## src/rtl/uart_pkg.sv

```systemverilog
// uart_pkg: FSM encoding, config field positions, frame length and sample remap for the UART receiver
package uart_pkg;
    typedef enum logic [1:0] {IDLE, START, RECV, DONE} state_t;
    localparam int CFG_OHEL = 0;
    localparam int CFG_PEN = 1;
    localparam int CFG_EIGHT = 2;
    localparam logic [3:0] FRAME_BASE = 4'd8;
    function automatic logic [3:0] frame_len(input logic eight, input logic pen);
        return FRAME_BASE + {3'b0, eight} + {3'b0, pen};
    endfunction
    function automatic logic [8:0] remap(input logic [9:0] sr, input logic eight, input logic pen);
        return eight ? (pen ? {sr[8], sr[7:0]} : {1'b0, sr[8:1]})
                     : (pen ? {sr[8], 1'b0, sr[7:1]} : {2'b0, sr[8:2]});
    endfunction
endpackage

```

## src/rtl/uart_bit_timer.sv

```systemverilog
// uart_bit_timer: bit-time counter; btu pulses at half a bit (half=1) or a full bit, BAUD_K clamped to >=2
module uart_bit_timer #(
    parameter int BAUD_W = 20
) (
    input  logic              clk,
    input  logic              reset,
    input  logic              run,
    input  logic              half,
    input  logic [BAUD_W-1:0] baud_k,
    output logic              btu
);
    logic [BAUD_W-1:0] btc, k, t;
    assign k = (baud_k < BAUD_W'(2)) ? BAUD_W'(2) : baud_k;
    assign t = half ? k >> 1 : k;
    assign btu = run && (btc == t - BAUD_W'(1));
    always_ff @(posedge clk or negedge reset) begin
        if (!reset) btc <= '0;
        else btc <= (!run || btu) ? '0 : btc + BAUD_W'(1);
    end
endmodule

```

## src/rtl/uart_rx_ctrl.sv

```systemverilog
// uart_rx_ctrl: UART receive controller (start detect, bit sampling, remap, RX_RDY and error flags)
// Ports: clk, reset (async active-low), RX serial in, EIGHT/PEN/OHEL frame config, BAUD_K bit time,
//        READ consume pulse; RX_RDY, UART_RDATA, PERR, FERR, OVF outputs.
// UART_RX_ERR_FLAGS_EN builds the parity/framing/overrun flags; otherwise they are tied to 0.
module uart_rx_ctrl
    import uart_pkg::*;
#(
    parameter int BAUD_W = 20
) (
    input  logic              clk,
    input  logic              reset,
    input  logic              RX,
    input  logic              EIGHT,
    input  logic              PEN,
    input  logic              OHEL,
    input  logic [BAUD_W-1:0] BAUD_K,
    input  logic              READ,
    output logic              RX_RDY,
    output logic [7:0]        UART_RDATA,
    output logic              PERR,
    output logic              FERR,
    output logic              OVF
);
    state_t      state;
    logic [1:0]  sync;
    logic        rx_s, btu;
    logic [2:0]  cfg;
    logic [3:0]  bitcnt, bitcnt_n, frame_n;
    logic [9:0]  sr;
    logic [8:0]  rm;
    assign rx_s = sync[1];
    assign bitcnt_n = bitcnt + 4'd1;
    assign frame_n = frame_len(cfg[CFG_EIGHT], cfg[CFG_PEN]);
    assign rm = remap(sr, cfg[CFG_EIGHT], cfg[CFG_PEN]);
    uart_bit_timer #(.BAUD_W(BAUD_W)) u_timer (
        .clk    (clk),
        .reset  (reset),
        .run    (state == START || state == RECV),
        .half   (state == START),
        .baud_k (BAUD_K),
        .btu    (btu)
    );
    always_ff @(posedge clk or negedge reset) begin
        if (!reset) begin
            state <= IDLE;
            sync <= 2'b11;
            cfg <= '0;
            bitcnt <= '0;
            sr <= '0;
            RX_RDY <= 1'b0;
            UART_RDATA <= '0;
        end else begin
            sync <= {sync[0], RX};
            if (READ && RX_RDY) RX_RDY <= 1'b0;
            case (state)
                IDLE: if (!rx_s) begin
                    state <= START;
                    cfg <= {EIGHT, PEN, OHEL};
                end
                START: if (btu) begin
                    state <= rx_s ? IDLE : RECV;
                    bitcnt <= '0;
                    sr <= '0;
                end
                RECV: if (btu) begin
                    sr <= {rx_s, sr[9:1]};
                    bitcnt <= bitcnt_n;
                    if (bitcnt_n == frame_n) state <= DONE;
                end
                default: begin
                    state <= IDLE;
                    RX_RDY <= 1'b1;
                    UART_RDATA <= rm[7:0];
                end
            endcase
        end
    end
`ifdef UART_RX_ERR_FLAGS_EN
    always_ff @(posedge clk or negedge reset) begin
        if (!reset) begin
            PERR <= 1'b0;
            FERR <= 1'b0;
            OVF <= 1'b0;
        end else if (state == DONE) begin
            PERR <= cfg[CFG_PEN] & (rm[8] != (^rm[7:0] ^ cfg[CFG_OHEL]));
            FERR <= ~sr[9];
            OVF <= RX_RDY & ~READ;
        end else if (READ && RX_RDY) begin
            PERR <= 1'b0;
            FERR <= 1'b0;
            OVF <= 1'b0;
        end
    end
`else
    logic unused_ok;
    assign unused_ok = ^{rm[8], cfg[CFG_OHEL]};
    assign PERR = 1'b0;
    assign FERR = 1'b0;
    assign OVF = 1'b0;
`endif
endmodule

```

## config.mk

```make
export PLATFORM = ihp-sg13g2
export DESIGN_NAME = uart_rx_ctrl
export DESIGN_NICKNAME = d
export VERILOG_FILES = /design/src/rtl/uart_pkg.sv /design/src/rtl/uart_bit_timer.sv /design/src/rtl/uart_rx_ctrl.sv
export SDC_FILE = /design/constraint.sdc
export NUM_CORES = 1
export LEC_CHECK = 0
export BUFFER_PORTS_ARGS = -buffer_cell sg13g2_buf_2
export CORE_AREA = 25 25 157 160
export CTS_BUF_LIST = sg13g2_buf_16
export DETAILED_ROUTE_END_ITERATION = 8
export DIE_AREA = 0 0 182 185
export PLACE_DENSITY_LB_ADDON = 0.12
export SKIP_CTS_REPAIR_TIMING = 1
export SLEW_MARGIN = 0
export SYNTH_ARGS = -nofsm -noshare
export SYNTH_HDL_FRONTEND = slang
export SYNTH_HIERARCHICAL = 1
export SYNTH_SLANG_ARGS = --single-unit
```

## constraint.sdc

```tcl
create_clock -name clk -period 5.7 [get_ports clk]
set_clock_uncertainty 0.15 [all_clocks]
set_input_delay 1.14 -clock clk [delete_from_list [all_inputs] [get_ports clk]]
set_output_delay 1.14 -clock clk [all_outputs]
set_load 0.05 [all_outputs]
```

==> results of run 1 <==
[layer usage]
layer | vias to the layer above | GRT usage, % | share of wire [%] | routed length [um]
Metal1 | 2036 | - | - | -
Metal4 | 2 | 0 | 3.4 | 531
Metal5 | - | 0 | 0.16 | 25
Metal3 | 95 | 9.16 | 43 | 6580
Metal2 | 1769 | 16.8 | 54 | 8270
[worst paths after layout]
path,start,endpoint,slack [ns],cells past startpoint
setup reg to reg,state[0],sr[2],2.49,16
hold / removal,sync[0],sync[1],0.04,0
setup / recovery,BAUD_K[3],sr[2],1.99,16
max in group asynchronous,reset,bitcnt[1],3.63,4
hold reg to reg,sync[0],sync[1],0.04,0
min in group asynchronous,reset,u_timer/btc[11],1.24,2
[worst max-delay path, delay by kind of cell]
kind                   cells  cell delay, ns
muxes                      1            0.22
buffers and inverters      5            0.71
and+or+nand+nor            8            1.30
AOI/OAI and AO/OA          2            0.21
[state kept, by name, indices dropped and copies added, names as in the netlist]
name	count
cfg	2
u_timer/btc	20
bitcnt	4
sync	2
RX_RDY	1
state	2
sr	10
UART_RDATA	8
[cell usage after synthesis, drive strengths merged (15+ instances only)]
| master | n | area [um2] |
|---|---|---|
| xor2 | 17 | 247 |
| mux2 | 24 | 446 |
| a21oi | 27 | 245 |
| xnor2 | 25 | 363 |
| dfrbpq | 49 | 2400 |
| and2 | 16 | 145 |
| nand3 | 16 | 145 |
| nand2 | 55 | 410 |
| nor2 | 31 | 240 |
| buf | 52 | 789 |
| nor3 | 34 | 454 |
| inv | 21 | 123 |
| nand4 | 17 | 185 |
| a221oi | 15 | 218 |
| a22oi | 16 | 174 |
| o21ai | 53 | 481 |
[layout make-up]
type	instances	area share, %
Clock buffer	9	4.93
Tie cell	3	0.263
Sequential cell	49	29.0
Timing Repair Buffer	81	7.85
Multi-Input combinational cell	421	56.0
Clock inverter	7	0.460
Inverter	21	1.49
[power breakdown]
part / internal (mW) / switching (mW)
clock network: 0.233 / 0.106
logic: 0.0232 / 0.0356
registers: 0.462 / 0.000947
total: 0.719 / 0.142
[cell families after synthesis]
group / after synthesis / synth area share, %
buffers and inverters: 74 / 11.6
AND/OR/NAND/NOR: 236 / 29.6
AO/OA/AOI/OAI: 119 / 15.3
multiplexers: 24 / 5.60
other: 1 / 0.0911
XOR/XNOR: 42 / 7.65
flip-flops: 49 / 30.1
==> run metrics, run 1 <==
Critical Path End Type=flip-flop; CP Data Required Time=5.57 ns; Initial Utilization=~46%; die height=185 um; clk sinks=49; drt first pass iters=5; slew of the pin with the lowest slew margin=~0.29 ns; CTS tree=done; top achievable clock speed=between 200 and 300 MHz; synth warn=4; Max VDD drop=around 2.7 mV; Vias=3902; Post-Synthesis Cells=between 500 and 600; Area growth syn-to-layout=3.85%; max_cap viols=0; cell total after placement=~580; Cell Area, Placed=~7800 um2; fin crit share=between 60% and 70%; worst-path maximum fanout=8; Root Driver=buf_16; setup ws final=around 2 ns; CP max stage cell=or4_1; most frequent cells in the layout=o21ai_1 (53), nand2_1 (52), dfrbpq_1 (49); Clock Tree Buf Depth=2; ratio of cells with drive above 1 in the final layout=approximately 15%; vias in the first global route=approximately 3900; largest stage delay on the critical path=approximately 0.23 ns; Worst Hold Class=reg -> reg; Hold Slack=around 0.043 ns; Die X=182 um; IO Pins=39; multi-input logic area=about 4600 um2; initial antenna violation count=0; crit path cell chain=buf_2, buf_1, or4_1, nor3_2, buf_1, nand3_1, nor2_2, mux2_2, nand2b_1, or4_1, nor4_1, buf_1, inv_2, nor2_2, a22oi_1, o21ai_1; flops & latches, synth=~50; leak pwr=about 600 nW; Slew Viols, Final=0; first-pass GRT wire length=~25 mm; largest net degree at the start of global routing=9; Cell Area, Synth=about 8000 um2; full die area=33700 um2; post-synthesis sequential area ratio=between 30% and 40%; Row Count=35; wire length per cell=about 26 um; clk slew on worst S/H paths=roughly 0.02 ns; drt drc=0; crit-path most repeated cell=buf_1; Initial DRC Count=207; gr ovfl total=0; All-Layer GR Usage=between 6 and 7%; outcome=finished, final reports clean; Routability Congestion=approximately 0.5; ys flop type=dfrbpq_1; setup TNS=0 ns; final net count=between 600 and 700; max-fanout violation count=0; power density over the cells=104 nW/um2; Final Instance Area=between 8000 and 9000 um2; Well Taps=0; Fin. Hold Viols=0; antenna viol nets, final=0; fin util=47.6%; fill cell count=approximately 1100; Critical Path AT=3.59 ns; critical path startpoint category=input pin; RSZ-0062 raised after global routing=false; worst skew pair latency=between 0.15 and 0.2 ns; final std cells w/o fill=about 590; Num CTS Buffers=9; port bufs=34; Detailed Place HPWL=~12 mm; htree depth=3; Design Power=0.861 mW; commonest non-fill, non-tap cell in the layout=o21ai_1; Core Region=17400 um2; Avg Cell Area, Syn=between 10 and 15 um2; Ant. Diodes=0; Rel. slew slack=roughly 90%; pre-CTS setup slack=approximately 1.8 ns; synth unique cells=42; via/cell ratio=around 6.6; Final setup viols=0; total wire length=15.4 mm; critical path class=in -> reg; FF+latch area=around 2400 um2; min cycle time layout=roughly 3.7 ns
(Power assumes the default switching activity.)
==> inputs of run 2 (changes only) <==
--- a/config.mk
+++ b/config.mk
@@ -5,11 +5,12 @@
 export SDC_FILE = /design/constraint.sdc
 export NUM_CORES = 1
 export LEC_CHECK = 0
+export ABC_AREA = 1
 export BUFFER_PORTS_ARGS = -buffer_cell sg13g2_buf_2
-export CORE_AREA = 25 25 157 160
+export CORE_AREA = 25 25 142 145
 export CTS_BUF_LIST = sg13g2_buf_16
 export DETAILED_ROUTE_END_ITERATION = 8
-export DIE_AREA = 0 0 182 185
+export DIE_AREA = 0 0 167 170
 export PLACE_DENSITY_LB_ADDON = 0.12
 export SKIP_CTS_REPAIR_TIMING = 1
 export SLEW_MARGIN = 0
==> constraint.sdc (replaced) <==
create_clock -name clk -period 3.9 [get_ports clk]
set_clock_uncertainty 0.15 [all_clocks]
set_input_delay 0.78 -clock clk [delete_from_list [all_inputs] [get_ports clk]]
set_output_delay 0.78 -clock clk [all_outputs]
set_load 0.05 [all_outputs]
==> run 2 against run 1 <==
Effect of this change: die area down 16%; global-route usage fell by 1.5 points; critical path depth grew 11; worst hold slack got worse by 0.0043 ns; critical path type unchanged; synthesized cell count is 17% lower; largest cell class unchanged.
==> run metrics, run 2 <==
R2R Setup Slk=0.78 ns (was 2.49 ns); htree depth=3 (unchanged); post-synthesis sequential area ratio=38.4% (was 30.1%); via/cell ratio=5.11 (was 6.60); Max VDD drop=2.47 mV (was 2.66 mV); mux contribution to synthesized area=0% (was 5.60%); main combinational cell family by area after synthesis=simple AND/OR/NAND/NOR gates (unchanged); worst-path maximum fanout=5 (was 8); Row Count=31 (was 35); ys flop type=dfrbpq_1 (unchanged); Yosys top cell area share=38.4% (was 30.1%); Slew Viols, Final=0 (unchanged); Reg with most FFs=u_timer/btc (unchanged); wire length per cell=17.7 um (was 26.1 um); CP max stage cell=nand4_1 (was or4_1); hold depth=0 (unchanged); Area growth syn-to-layout=11.5% (was 3.85%); Num CTS Buffers=9 (unchanged); Die X=167 um (was 182 um); max-fanout violation count=0 (unchanged); Fin. Hold Viols=0 (unchanged); Final setup viols=0 (unchanged); synth top area cells=dfrbpq_1 (38%), nand2_1 (11%), xnor2_1 (7.2%) (was dfrbpq_1 (30%), o21ai_1 (6.0%), buf_8 (5.0%)); critical path startpoint category=input pin (unchanged); largest net degree at the start of global routing=9 (unchanged); synth unique cells=29 (was 42); ratio of cells with drive above 1 in the final layout=22.6% (was 14.6%); total wire length=9.16 mm (was 15.4 mm); first-pass GRT wire length=15.8 mm (was 24.8 mm); Post-Synthesis Cells=454 (was 545); Critical Path AT=3.33 ns (was 3.59 ns); All-Layer GR Usage=4.71% (was 6.25%); delay-heaviest family, CP=simple AND/OR/NAND/NOR gates (unchanged); power density over the cells=178 nW/um2 (was 104 nW/um2); setup TNS=0 ns (unchanged); Detailed Place HPWL=7.53 mm (was 12.3 mm); clk sinks=49 (unchanged); Core Region=13600 um2 (was 17400 um2); commonest non-fill, non-tap cell in the layout=nand2_1 (was o21ai_1); simple-gate share of the synthesized area=34.0% (was 29.6%); flops & latches, synth=49 (unchanged); Initial DRC Count=48 (was 207); Metal3 Use GR=8.03% (was 9.16%); Well Taps=0 (unchanged); IO Pins=39 (unchanged); min cycle time layout=approximately 3.5 ns; fill cell count=830 (was 1080); drt drc=0 (unchanged); most frequent cells in the layout=nand2_1 (97), inv_1 (65), dfrbpq_1 (49) (was o21ai_1 (53), nand2_1 (52), dfrbpq_1 (49)); max_cap viols=0 (unchanged); die height=170 um (was 185 um); busiest layer in global routing=Metal2 (unchanged); CTS tree=done (unchanged); Clock Tree Buf Depth=2 (unchanged); vias in the first global route=2825 (was 3912); fin util=51.2% (was 47.6%); initial antenna violation count=0 (unchanged); top achievable clock speed=just under 300 MHz; slew of the pin with the lowest slew margin=0.227 ns (was 0.289 ns); final net count=540 (was 613); xor/xnor share of the synthesized area=8.59% (was 7.65%); critical path class=in -> reg (unchanged); Avg Cell Area, Syn=13.8 um2 (was 14.6 um2); outcome=finished, final reports clean (unchanged); Worst Hold Class=reg -> reg (unchanged); drt first pass iters=4 (was 5); Routability Congestion=0.492 (was 0.491); Root Driver=buf_16 (unchanged); Largest regs=u_timer/btc x20, sr x10, UART_RDATA x8 (unchanged); synth warn=4 (unchanged); Metal2 usage=11.1% (was 16.8%); max reg flops=20 (unchanged); Initial Utilization=45.9% (was 45.8%); clk slew on worst S/H paths=0.02 ns (about the same); port bufs=34 (unchanged); gr ovfl total=0 (unchanged); full die area=28400 um2 (was 33700 um2); CP Data Required Time=3.78 ns (was 5.57 ns); largest stage delay on the critical path=0.18 ns (was 0.23 ns); most frequent cell after synthesis=nand2_1 (was o21ai_1); CP Depth=27 (was 16); Yosys top cell by area=dfrbpq_1 (unchanged); Critical Path End Type=flip-flop (unchanged); Rel. slew slack=90.9% (was 88.5%); buffers and inverters on the worst path=6 (was 5); Vias=2648 (was 3902); GRT Metal4 Usage=0% (unchanged); worst skew pair latency=0.16 ns (about the same); post-synthesis compound-gate area fraction=8.56% (was 15.3%); Cell Area, Synth=6250 um2 (was 7970 um2); leak pwr=448 nW (was 601 nW); antenna viol nets, final=0 (unchanged); fin crit share=88.5%; RSZ-0062 raised after global routing=false (unchanged); Synth top cells by count=nand2_1 (97), inv_1 (58), dfrbpq_1 (49) (was o21ai_1 (53), nand2_1 (52), dfrbpq_1 (49)); R2R depth=25 (was 16); Ant. Diodes=0 (unchanged)
[run 2: changes by cell type in the layout (fill, tap and decap cells not counted), sizes merged, moves of 14 or more]
cell / before / now
a221oi: 15 / 0
a22oi: 16 / 2
and2: 16 / 2
buf: 90 / 69
inv: 28 / 69
mux2: 24 / 0
nand2: 55 / 118
nor2b: 13 / 31
nor3: 34 / 8
o21ai: 53 / 31
[run 2: final cells by class]
cell class	count	area, um2	area share (%)
multi-input combinational	328	3200	45.9
clock inverter	7	38.1	0.547
sequential	49	2400	34.4
tie	3	21.8	0.312
timing repair buffer	60	555	7.97
inverter	62	348	5.00
clock buffer	9	408	5.86
[run 2: routing by layer]
metal | vias to the layer above | wire length [um]
Metal4 | 0 | 59
Metal3 | 11 | 4290
Metal2 | 1074 | 4810
Metal5 | - | 0
Metal1 | 1563 | -
[run 2: path summary, 6_finish.rpt]
check / end / from
hold / removal: sync[1] / sync[0]
setup reg to reg: bitcnt[3] / state[0]
max in group asynchronous: u_timer/btc[0] / reset
hold reg to reg: sync[1] / sync[0]
min in group asynchronous: u_timer/btc[19] / reset
setup / recovery: bitcnt[3] / BAUD_K[13]
[run 2: cells by family after synthesis]
group           after synthesis
xor+xnor                     37
other cells                   1
flops                        49
buf+inv                      76
simple gates                237
compound gates               54
[run 2: through the flow]
step | instance area, um2 | setup slack [ns] | power (mW) | cells | hold slack (ns)
after detailed placement | 6520 | 0.225 | 0.752 | 502 | 0.0345
after global routing | 6970 | 0.0282 | 1.28 | 518 | 0.0372
after global placement | 6520 | 0.235 | 0.751 | 502 | 0.0362
after floorplan | 6270 | 0.649 | 0.729 | 456 | 0.0336
after CTS | 6970 | 0.399 | 1.25 | 518 | 0.0393
final | 6970 | 0.447 | 1.24 | 518 | 0.0388
[run 2: worst reg2reg max path, stage by stage (launching register included)]
cell      delay [ns]
dfrbpq_1        0.23
nand2_2         0.10
inv_1           0.16
inv_2           0.10
nand2_1         0.05
nor2_1          0.05
a21oi_2         0.10
nand3_1         0.11
nor3_1          0.16
nand4_1         0.18
nor3_2          0.13
nand3_1         0.12
nor3_1          0.15
nand3_1         0.16
nand2b_1        0.07
nand2_1         0.06
xnor2_1         0.07
nor2b_2         0.11
nand4_1         0.13
buf_1           0.12
inv_1           0.07
inv_1           0.06
nor2_2          0.10
inv_2           0.06
buf_2           0.10
o21ai_1         0.09
[run 2: power by group]
| group | internal [mW] | switching (mW) | total (mW) |
|---|---|---|---|
| logic | 0.0288 | 0.0367 | 0.0655 |
| clock network | 0.341 | 0.153 | 0.494 |
| registers | 0.679 | 0.00293 | 0.681 |
| total | 1.05 | 0.193 | 1.24 |
==> inputs of run 3 (changes only) <==
==> constraint.sdc (replaced) <==
create_clock -name clk -period 4.1 [get_ports clk]
set_clock_uncertainty 0.15 [all_clocks]
set_input_delay 0.82 -clock clk [delete_from_list [all_inputs] [get_ports clk]]
set_output_delay 0.82 -clock clk [all_outputs]
set_load 0.05 [all_outputs]
==> run 3 against run 2 <==
Effect of this change: via count increased by 2.2%; total power is 4.9% lower; clock power decreased by 4.9%; largest cell class unchanged; wire length grew 2.1%; global-route usage rose by 0.13 points; final cell count shrank 0.77%; sequential power shrank 4.8%.
==> run metrics, run 3 (same netlist as run 2, synthesis figures left out) <==
Routability Congestion=0.492 (about the same); clk sinks=49 (unchanged); worst-path maximum fanout=8 (was 5); Critical Path AT=3.48 ns (was 3.33 ns); total wire length=9.35 mm (was 9.16 mm); Max VDD drop=4.17 mV (was 2.47 mV); final net count=536 (was 540); gr ovfl total=0 (unchanged); wire length per cell=18.2 um (was 17.7 um); largest net degree at the start of global routing=9 (unchanged); Fin. Hold Viols=0 (unchanged); buffers and inverters on the worst path=6 (unchanged); largest stage delay on the critical path=0.21 ns (was 0.18 ns); Initial Utilization=45.9% (unchanged); multi-input logic area=3200 um2 (unchanged); busiest layer in global routing=Metal2 (unchanged); setup ws final=0.506 ns (was 0.447 ns); Area growth syn-to-layout=10.9% (was 11.5%); ratio of cells with drive above 1 in the final layout=22.6% (about the same); GRT Metal4 Usage=0% (unchanged); initial antenna violation count=0 (unchanged); logic gate share of total power=5.3% (about the same); RSZ-0062 raised after global routing=false (unchanged); worst skew pair latency=0.16 ns (about the same); leak pwr=448 nW (about the same); vias in the first global route=2907 (was 2825); fin util=50.9% (was 51.2%); Final setup viols=0 (unchanged); Largest regs=u_timer/btc x20, sr x10, UART_RDATA x8 (unchanged); Well Taps=0 (unchanged); htree depth=3 (unchanged); Critical Path End Type=flip-flop (unchanged); outcome=finished, final reports clean (unchanged); Final Instance Area=6930 um2 (was 6970 um2); port bufs=34 (unchanged); setup TNS=0 ns (unchanged); Rel. slew slack=90.3% (was 90.9%); Design Power=1.18 mW (was 1.24 mW); Clock Tree Buf Depth=2 (unchanged); sequential share of power=54.9% (about the same); crit-path most repeated cell=nand4_1; CTS tree=done (unchanged); commonest non-fill, non-tap cell in the layout=nand2_1 (unchanged); pre-CTS setup slack=0.323 ns (was 0.225 ns); IO Pins=39 (unchanged); Die X=167 um (unchanged); top achievable clock speed=between 200 and 300 MHz; min-delay src=sync[0] (unchanged); max-fanout violation count=0 (unchanged); R2R depth=24 (was 25); All-Layer GR Usage=4.83% (was 4.71%); fin crit share=87.7%; CP Data Required Time=3.98 ns (was 3.78 ns); Slew Viols, Final=0 (unchanged); most frequent cells in the layout=nand2_1 (97), inv_1 (65), dfrbpq_1 (49) (unchanged); Root Driver=buf_16 (unchanged); power share of the clock group=39.8% (about the same); power density over the cells=170 nW/um2 (was 178 nW/um2); Worst R2R End=sr[4] (was bitcnt[3]); critical path class=in -> reg (unchanged); min cycle time layout=3.59 ns; Core Region=13600 um2 (unchanged); Worst Hold Class=reg -> reg (unchanged); switch share=15.5% (about the same); max reg flops=20 (unchanged); R2R Setup Slk=0.89 ns (was 0.78 ns); die height=170 um (unchanged); Metal3 Use GR=8.15% (was 8.03%); clk slew on worst S/H paths=0.02 ns (about the same); first-pass GRT wire length=16.2 mm (was 15.8 mm); Metal2 usage=11.6% (was 11.1%); FF+latch area=2400 um2 (unchanged); full die area=28400 um2 (unchanged); Initial DRC Count=98 (was 48); slew of the pin with the lowest slew margin=0.243 ns (was 0.227 ns); CP max stage cell=nand4_1 (unchanged); Int Power=0.997 mW (was 1.05 mW); Ant. Diodes=0 (unchanged); Cell Area, Placed=6480 um2 (was 6520 um2); max_cap viols=0 (unchanged); critical path startpoint category=input pin (unchanged); r2r startpoint=state[0] (unchanged); Detailed Place HPWL=7.72 mm (was 7.53 mm); drt first pass iters=4 (unchanged); hold depth=0 (unchanged); delay-heaviest family, CP=simple AND/OR/NAND/NOR gates (unchanged); fill cell count=826 (was 830); Vias=2705 (was 2648); drt drc=0 (unchanged); antenna viol nets, final=0 (unchanged); switching pwr=0.184 mW (was 0.193 mW); Reg with most FFs=u_timer/btc (unchanged); Num CTS Buffers=9 (unchanged); Row Count=31 (unchanged); via/cell ratio=5.26 (was 5.11); hold path endpoint=sync[1] (unchanged)
run 3: cell types whose count changed in the layout (fill, tap and decap cells not counted):
cell / delta
buf_2: -1
buf_4: +1
buf_8: -1
buf_1: -3
run 3: cell type report:
type	instances	share of cell area, %
timing repair buffer	56	7.44
multi-input combinational	328	46.1
inverter	62	5.03
clock inverter	7	0.550
sequential	49	34.6
tie	3	0.314
clock buffer	9	5.89
run 3: power groups by stage:
stage	clock network (mW)	logic [mW]	registers, mW
finish	0.470	0.0623	0.648
global route	0.496	0.0709	0.648
CTS	0.476	0.0626	0.648
detailed placement	0	0.0624	0.653
floorplan	0	0.0409	0.652
global placement	0	0.0616	0.653
run 3: worst max-delay path by stage:
stage / from / end / depth (start not counted)
after CTS: BAUD_K[18] / sr[2] / 25
final: BAUD_K[18] / sr[4] / 25
after detailed placement: BAUD_K[18] / sr[2] / 25
after floorplan: BAUD_K[19] / sr[0] / 24
after global placement: BAUD_K[13] / sr[2] / 26
after global routing: BAUD_K[18] / sr[4] / 25
run 3: routing by layer:
layer	routed length, um	vias to the layer above
Metal5	0	-
Metal4	20	0
Metal3	4500	14
Metal2	4830	1133
Metal1	-	1558
run 3: stage by stage:
stage	instances	hold slack, ns
global placement	498	0.0369
CTS	514	0.0429
floorplan	456	0.0336
finish	514	0.0417
detailed placement	498	0.0363
global route	514	0.0491
